## src/rtl/input_pkg.sv

```systemverilog
// Shared constants and types for the bicycle computer input conditioner.
package input_pkg;

  localparam int NUM_CH   = 4;
  localparam int CH_MODE  = 0;
  localparam int CH_TRIP  = 1;
  localparam int CH_FORK  = 2;
  localparam int CH_CRANK = 3;

  // Defaults at a 12.8 kHz clock: 625 us, 20 ms and 2 s respectively.
  localparam int DEF_SENSOR_DEBOUNCE = 8;
  localparam int DEF_BUTTON_DEBOUNCE = 256;
  localparam int DEF_LONG_PRESS      = 25600;

  localparam int SENSOR_CNT_W = 8;
  localparam int BUTTON_CNT_W = 16;

  typedef logic [15:0] hold_cnt_t;

  typedef enum logic {
    DEB_IDLE   = 1'b0,
    DEB_ACTIVE = 1'b1
  } deb_state_t;

endpackage

```

## src/rtl/debounce_channel.sv

```systemverilog
// One input channel: two-flop synchroniser of the inverted pin, a
// consecutive-sample debounce FSM and a press pulse on IDLE->ACTIVE.
module debounce_channel
  import input_pkg::*;
#(
  parameter int DEBOUNCE = 8,
  parameter int CNT_W    = 8
) (
  input  logic Clock,
  input  logic Reset,
  input  logic nPin,
  output logic Pulse,
  output logic Stable
);

  localparam logic [CNT_W-1:0] CNT_LAST = CNT_W'(DEBOUNCE - 1);

  logic             sync_p0;
  logic             sync_p1;
  deb_state_t       state;
  deb_state_t       state_nxt;
  logic [CNT_W-1:0] cnt;
  logic [CNT_W-1:0] cnt_nxt;
  logic             pulse_nxt;
  logic             differ;

  // Synchroniser: an unknown pin level reads as inactive.
  always_ff @(posedge Clock) begin
    if (Reset) begin
      sync_p0 <= 1'b0;
      sync_p1 <= 1'b0;
    end else begin
      // stage 0: sample the inverted pin
      sync_p0 <= (nPin === 1'b0);
      // stage 1: second flop, metastability settling
      sync_p1 <= sync_p0;
    end
  end

  // Debounce state, run-length counter and registered press pulse.
  always_ff @(posedge Clock) begin
    if (Reset) begin
      state <= DEB_IDLE;
      cnt   <= '0;
      Pulse <= 1'b0;
    end else begin
      state <= state_nxt;
      cnt   <= cnt_nxt;
      Pulse <= pulse_nxt;
    end
  end

  // Count consecutive samples disagreeing with the stable level; toggle on
  // the DEBOUNCE-th one, and restart the count whenever the sample agrees.
  always_comb begin
    state_nxt = state;
    cnt_nxt   = '0;
    pulse_nxt = 1'b0;
    differ    = (sync_p1 != (state == DEB_ACTIVE));
    if (differ) begin
      if (cnt == CNT_LAST) begin
        state_nxt = (state == DEB_IDLE) ? DEB_ACTIVE : DEB_IDLE;
        pulse_nxt = (state == DEB_IDLE);
      end else begin
        cnt_nxt = cnt + 1'b1;
      end
    end
  end

  assign Stable = (state == DEB_ACTIVE);

endmodule

```

## src/rtl/input_conditioner.sv

```systemverilog
// Front end between the bicycle computer pins and the core: four debounced
// channels plus a long-press detector on the Trip button.
module input_conditioner
  import input_pkg::*;
#(
  parameter int SENSOR_DEBOUNCE = DEF_SENSOR_DEBOUNCE,
  parameter int BUTTON_DEBOUNCE = DEF_BUTTON_DEBOUNCE,
  parameter int LONG_PRESS      = DEF_LONG_PRESS
) (
  input  logic       Clock,
  input  logic       Reset,
  input  logic       nMode,
  input  logic       nTrip,
  input  logic       nFork,
  input  logic       nCrank,
  output logic       ModePulse,
  output logic       TripPulse,
  output logic       TripLong,
  output logic       ForkPulse,
  output logic       CrankPulse,
  output logic [3:0] Pressed
);

  localparam hold_cnt_t LONG_LAST = hold_cnt_t'(LONG_PRESS);

  logic [NUM_CH-1:0] pulse;
  logic [NUM_CH-1:0] stable;
  hold_cnt_t         hold;

  debounce_channel #(.DEBOUNCE(BUTTON_DEBOUNCE), .CNT_W(BUTTON_CNT_W)) u_mode (
    .Clock(Clock), .Reset(Reset), .nPin(nMode),
    .Pulse(pulse[CH_MODE]), .Stable(stable[CH_MODE])
  );

  debounce_channel #(.DEBOUNCE(BUTTON_DEBOUNCE), .CNT_W(BUTTON_CNT_W)) u_trip (
    .Clock(Clock), .Reset(Reset), .nPin(nTrip),
    .Pulse(pulse[CH_TRIP]), .Stable(stable[CH_TRIP])
  );

  debounce_channel #(.DEBOUNCE(SENSOR_DEBOUNCE), .CNT_W(SENSOR_CNT_W)) u_fork (
    .Clock(Clock), .Reset(Reset), .nPin(nFork),
    .Pulse(pulse[CH_FORK]), .Stable(stable[CH_FORK])
  );

  debounce_channel #(.DEBOUNCE(SENSOR_DEBOUNCE), .CNT_W(SENSOR_CNT_W)) u_crank (
    .Clock(Clock), .Reset(Reset), .nPin(nCrank),
    .Pulse(pulse[CH_CRANK]), .Stable(stable[CH_CRANK])
  );

  // Hold counter saturates at LONG_PRESS so TripLong fires once per press.
  always_ff @(posedge Clock) begin
    if (Reset) begin
      hold     <= '0;
      TripLong <= 1'b0;
    end else if (!stable[CH_TRIP]) begin
      hold     <= '0;
      TripLong <= 1'b0;
    end else if (hold != LONG_LAST) begin
      hold     <= hold + 1'b1;
      TripLong <= (hold == (LONG_LAST - 1'b1));
    end else begin
      TripLong <= 1'b0;
    end
  end

  assign ModePulse  = pulse[CH_MODE];
  assign TripPulse  = pulse[CH_TRIP];
  assign ForkPulse  = pulse[CH_FORK];
  assign CrankPulse = pulse[CH_CRANK];
  assign Pressed    = stable;

endmodule

```

## config.mk

```make
export PLATFORM = asap7
export DESIGN_NAME = input_conditioner
export DESIGN_NICKNAME = d
export VERILOG_FILES = /design/src/rtl/input_pkg.sv /design/src/rtl/debounce_channel.sv /design/src/rtl/input_conditioner.sv
export SDC_FILE = /design/constraint.sdc
export NUM_CORES = 1
export LEC_CHECK = 0
export ABC_CLOCK_PERIOD_IN_PS = 565
export BUFFER_PORTS_ARGS = -buffer_cell BUFx2_ASAP7_75t_R
export CAP_MARGIN = 10
export CORE_UTILIZATION = 35
export CORNER = BC
export DETAILED_ROUTE_END_ITERATION = 8
export GPL_ROUTABILITY_DRIVEN = 0
export SLEW_MARGIN = 20
export SYNTH_ARGS = -nofsm -noshare
export SYNTH_HDL_FRONTEND = slang
export SYNTH_HIERARCHICAL = 1
export SYNTH_MINIMUM_KEEP_SIZE = 0
export SYNTH_SLANG_ARGS = --single-unit
```

## constraint.sdc

```tcl
# times in ps, capacitances in fF
create_clock -name Clock -period 565 [get_ports Clock]
set_input_delay 0 -clock Clock [delete_from_list [all_inputs] [get_ports Clock]]
set_output_delay 0 -clock Clock [all_outputs]
set_load 2 [all_outputs]
```

; Word level (Yosys, flattened, before mapping)
; Cells that the tools add are included.
[classes]
add_sub_neg = 5
eq_ne = 14
n_mux = 4
bitwise_logic = 13
n_reduce_logical = 14
[op_table]
columns = op, count
row1 = "adder 16 x 1 -> 16 bit, second input constant", 3
row2 = "== test 16 x 8 -> 1 bit, second input constant", 2
row3 = OR reduction 3 bit, 9
row4 = "adder 8 x 1 -> 8 bit, second input constant", 2
row5 = "== test 16 x 15 -> 1 bit, second input constant", 1
row6 = "== test 8 x 3 -> 1 bit, second input constant", 2
row7 = "!= test 16 x 15 -> 1 bit, second input constant", 1
row8 = inverter 1 bit, 13
row9 = AND reduction 2 bit, 4
row10 = "case equality test 1 bit, second input constant", 4
row11 = two-way mux 1 bit, 4
row12 = != test 1 bit, 4
row13 = OR reduction 2 bit, 1
[word_totals]
register_bits = 81
input_bits = 6
output_inout_bits = 9
elab_cells = 72

; Depth between registers and ports, before layout
[depth]
ltp_word = 3
depth_mapped = 5

; Hierarchy
; The synthesis kept the hierarchy.
[modules_own_cells]
columns = mod, instances, cells_each, area_each_um2, seq_area_each_um2
row1 = debounce_channel (u_mode ...), 2, 85, 12.583, 5.832
row2 = debounce_channel (u_crank ...), 2, 47, 7.436, 3.499
row3 = input_conditioner, 1, 79, 10.745, 4.957

; Least setup slack after synthesis
; No wires, ideal clock.
[synth_path]
path_type = flip-flop to flip-flop
startpoint = register u_mode.cnt[0]
endpoint = register u_mode.cnt[12]
arrival_ps = 171.1
required_time_ps = 549.8
slack_ps = 378.7
stages_incl_launch_ff = 6
period_less_slack_ps = 186.3
path_cell_list = DFFHQNx1 OR4x2 OR4x2 BUFx4f OAI21x1 OA211x2
[synth_between]
elab_chain_cells = 2
word_cells_on_any_way = 3
cone_classes = add/sub (1) / eq/ne (1) / reduce/logical (1)
[synth_lines]
columns = item, line_no
row1 = start: declaration, debounce_channel.sv:22  ; logic [CNT_W-1:0] cnt;
row2 = start signal: assignment, debounce_channel.sv:48  ; cnt <= cnt_nxt;
row3 = branches (longest 2 deep; another with adder 16 x 1 -> 16 bit), --
; Parallel ways; which one is timed is not known.
; A chain may end at the register's enable or synchronous reset.

; Final worst setup path
[layout_path]
startpoint = register u_trip.cnt[0]
endpoint = register u_trip.cnt[11]
[layout_between]
elab_chain_cells = 2
word_cells_on_any_way = 3
cone_classes = add/sub (1) / eq/ne (1) / reduce/logical (1)
[layout_lines]
columns = item, line_no
row1 = start: declaration, debounce_channel.sv:22
row2 = start signal: assignment, debounce_channel.sv:48
row3 = branches (longest 2 deep; another with adder 16 x 1 -> 16 bit), --
; Parallel ways; which one is timed is not known.

==> results.cfg <==
[cells_and_area]
diodes = 0
fin_area_sq_um = 56.85
utilization_pct = 39.92
layout-drive-gt1-share_pct = 31.94
nNetsFinal = 384
fill_cells = 644
area_growth_pct = 11.94

[route]
vias = 3004
drt-initial-drc-count = 127
wl_per_cell_um = 1.538
via_per_inst = 6.391
wl_m4_um = 36
wl_m2_um = 331
drc = 0
ant_nets = 0
wirelength_um = 723
wl_m3_um = 338
firstDrtPassIters = 2

[hold_path]
hold_class = in2reg

[setup_path]
crit_arrival_ps = 279
r2r-end = u_trip/cnt[11]
ff2ff_path_depth = 4
cp_slowest_cell = OA211x2
endpoint = u_trip/cnt[11]
critPathLaunch = u_trip/cnt[0]
worstSetupEndpointType = flip-flop
cp_cell_sequence = OR4x2 -> NOR2x2 -> AOI211x1 -> OA211x2
r2r_slack_ps = 331
timing.rr.start = u_trip/cnt[0]
max_stage_delay_ps = 58
crit_fanout = 16
cp.required_ps = 610
startpoint_type = flip-flop
crit_type = reg2reg

[timing]
final.setup.tns_ps = 0
slew_headroom_pct = 62.95
period_share_pct = 41.34
fmax_mhz = 4282
layout_min_cycle_time_ps = 233.6
rsz0062_at_grt = no
hold_viol_final = 0
worstMarginPinSlew_ps = 118.5
fin_skew_ps = 2.873
finalSetupViolations = 0
drv_slew = 0

[yosys]
synthCells = 343
synth_top_cell_by_area = DFFHQNx1
synth_fp_nets = 349
synth_top_area_share_pct = 46.51
synthFlopType = DFFHQNx1
synth_warnings = 36
synthTopCellsByArea = DFFHQNx1, AND3x1, NAND2x1
seq_area_frac_synth_pct = 46.51
ys_seq_elements = 81
syn_area_sq_um = 50.78
synthDistinctLibCells = 32
avgSynthCellArea_sq_um = 0.1481
async_flop_share_pct = 0

[clocking]
cts_max_path_buffers = 2
cts-buffers-inserted = 9
clkSinkCount = 81
cts_tree = built
cts_setup_buffers = 0
clk_latency_ps = 48
path_clk_slew_ps = 19
cts.repair.resized = 0
cts-root-buf = BUFx4
htreeDepth = 3
cts_hold_buf = 19

[floorplan]
io_pins = 15
core_sq_um = 142.4
rows = 44
die_h_um = 14.05
start_util_pct = 35.66
die_area_sq_um = 197.3
die_x_um = 14.05

[power_and_ir_drop]
ir_drop_v = 0.001580
leakagePower_uw = 0.03307
powerDensity_mw_per_mm2 = 6923

[place]
dpl_cell_area_sq_um = 53.30
post-dp-hpwl_um = 475.3
numPortBuffers = 14

[grt]
grt_max_degree = 17
overflow = 0
grt_first_pass_wirelength_um = 1236
grt.total_usage_pct = 4.814
grt_pass1_vias = 2846

[run_status]
status = complete, no violations

[flow_run]
drv_cap = 0
## per-stage QoR
step	power [uW]	setup slack [ps]	instances	hold WS, ps
after global placement	231.8	332.7	435	8.916
after detailed placement	231.8	328.2	435	8.765
after global routing	402.8	321.1	470	1.791
after CTS	396.5	333.3	469	1.521
after floorplan	229.8	378.7	343	-4.794
final	393.5	331.4	470	4.187
## cell usage in the layout, fill, tap and decap left out
master,Yosys,routed
DFFHQNx1,81,81
AND3x1,40,40
BUFx2,3,36
NAND2x1,29,29
OR3x1,24,24
INVx1,20,20
OAI21x1,17,17
AND2x2,14,14
NOR2x1,13,13
OA211x2,10,10
BUFx4,0,9
XOR2x2,8,8
OA21x2,8,8
OR4x1,8,8
AOI211x1,8,8
OR4x2,8,8
OR5x1,6,6
OR2x2,6,6
XNOR2x2,6,6
AND4x1,4,4
AO21x1,4,4
AND5x2,4,4
AND5x1,3,3
NOR3x1,3,3
BUFx12,0,2
NOR3x2,2,2
OR2x4,2,2
NOR2x2,2,2
OR3x2,1,1
INVx2,1,1
AND4x2,1,1
BUFx4f,2,1
BUFx24,0,1
## report_power, final
group / internal (uW) / total [uW] / switching [uW]
logic: 4.85 / 9.01 / 4.14
registers: 216 / 218 / 1.49
clock network: 93.9 / 167 / 72.9
total: 315 / 394 / 78.5
## worst max-delay path: cells and delay by family, from the launching register on
| family | cells | cell delay (ps) |
|---|---|---|
| simple gates | 2 | 59 |
| compound gates | 2 | 115 |
| flops | 1 | 52 |
## flip-flops by register name (all words and copies together) (netlist names), 8 cells and up
register,count
u_crank/cnt,8
u_fork/cnt,8
u_mode/cnt,16
hold,16
u_trip/cnt,16
## area by class of cell
class / instances / area [sq um] / area share, %
Tap cell: 88 / 2.566 / 4.514
Inverter: 21 / 0.9331 / 1.641
Timing Repair Buffer: 34 / 2.479 / 4.360
Sequential cell: 81 / 23.62 / 41.55
Multi-Input combinational cell: 231 / 25.17 / 44.27
Clock buffer: 15 / 2.085 / 3.668
## worst min path at each step
stage	to	cells past startpoint	slack [ps]	start
global route	u_crank/sync_p0	6	2	nCrank
floorplan	u_crank/sync_p0	1	-5	Reset
finish	u_crank/sync_p0	6	4	nCrank
global placement	u_mode/sync_p0	2	9	nMode
detailed placement	u_fork/sync_p0	2	9	nFork
CTS	u_mode/sync_p0	6	2	nMode
## kinds of logic (layout without fill, tap and decap cells)
| family | Yosys count | count (layout) | synth area share, % |
|---|---|---|---|
| AND/OR/NAND/NOR | 170 | 170 | 33.88 |
| flip-flops | 81 | 81 | 46.51 |
| AO/OA/AOI/OAI | 47 | 47 | 11.25 |
| buffers and inverters | 31 | 70 | 3.933 |
| XOR/XNOR | 14 | 14 | 4.421 |
## synthesized netlist by cell type (2+ instances only)
cell type and count:
XNOR2x2 6, BUFx3 2, AO21x1 4, OR2x4 2, XOR2x2 8, NOR3x2 2
BUFx2 3, DFFHQNx1 81, INVx1 20, AOI211x1 8, AND5x1 3, NOR3x1 3
OA21x2 8, BUFx6f 3, BUFx4f 2, AND4x1 4, NOR2x1 13, OR5x1 6
OAI21x1 17, AND2x2 14, OR4x2 8, OR2x2 6, AND3x1 40, AND5x2 4
OR3x1 24, NOR2x2 2, NAND2x1 29, OA211x2 10, OR4x1 8
## layer usage
metal	part of all wire [%]	up-vias	track usage [%]
M1	-	1284	-
M2	46	1629	10.78
M3	47	74	9.014
M4	5.0	17	2.165
M5	2.2	0	1.647
M6	0	0	0
M7	0	-	0
Note: power is estimated with default switching activity, not from simulation.
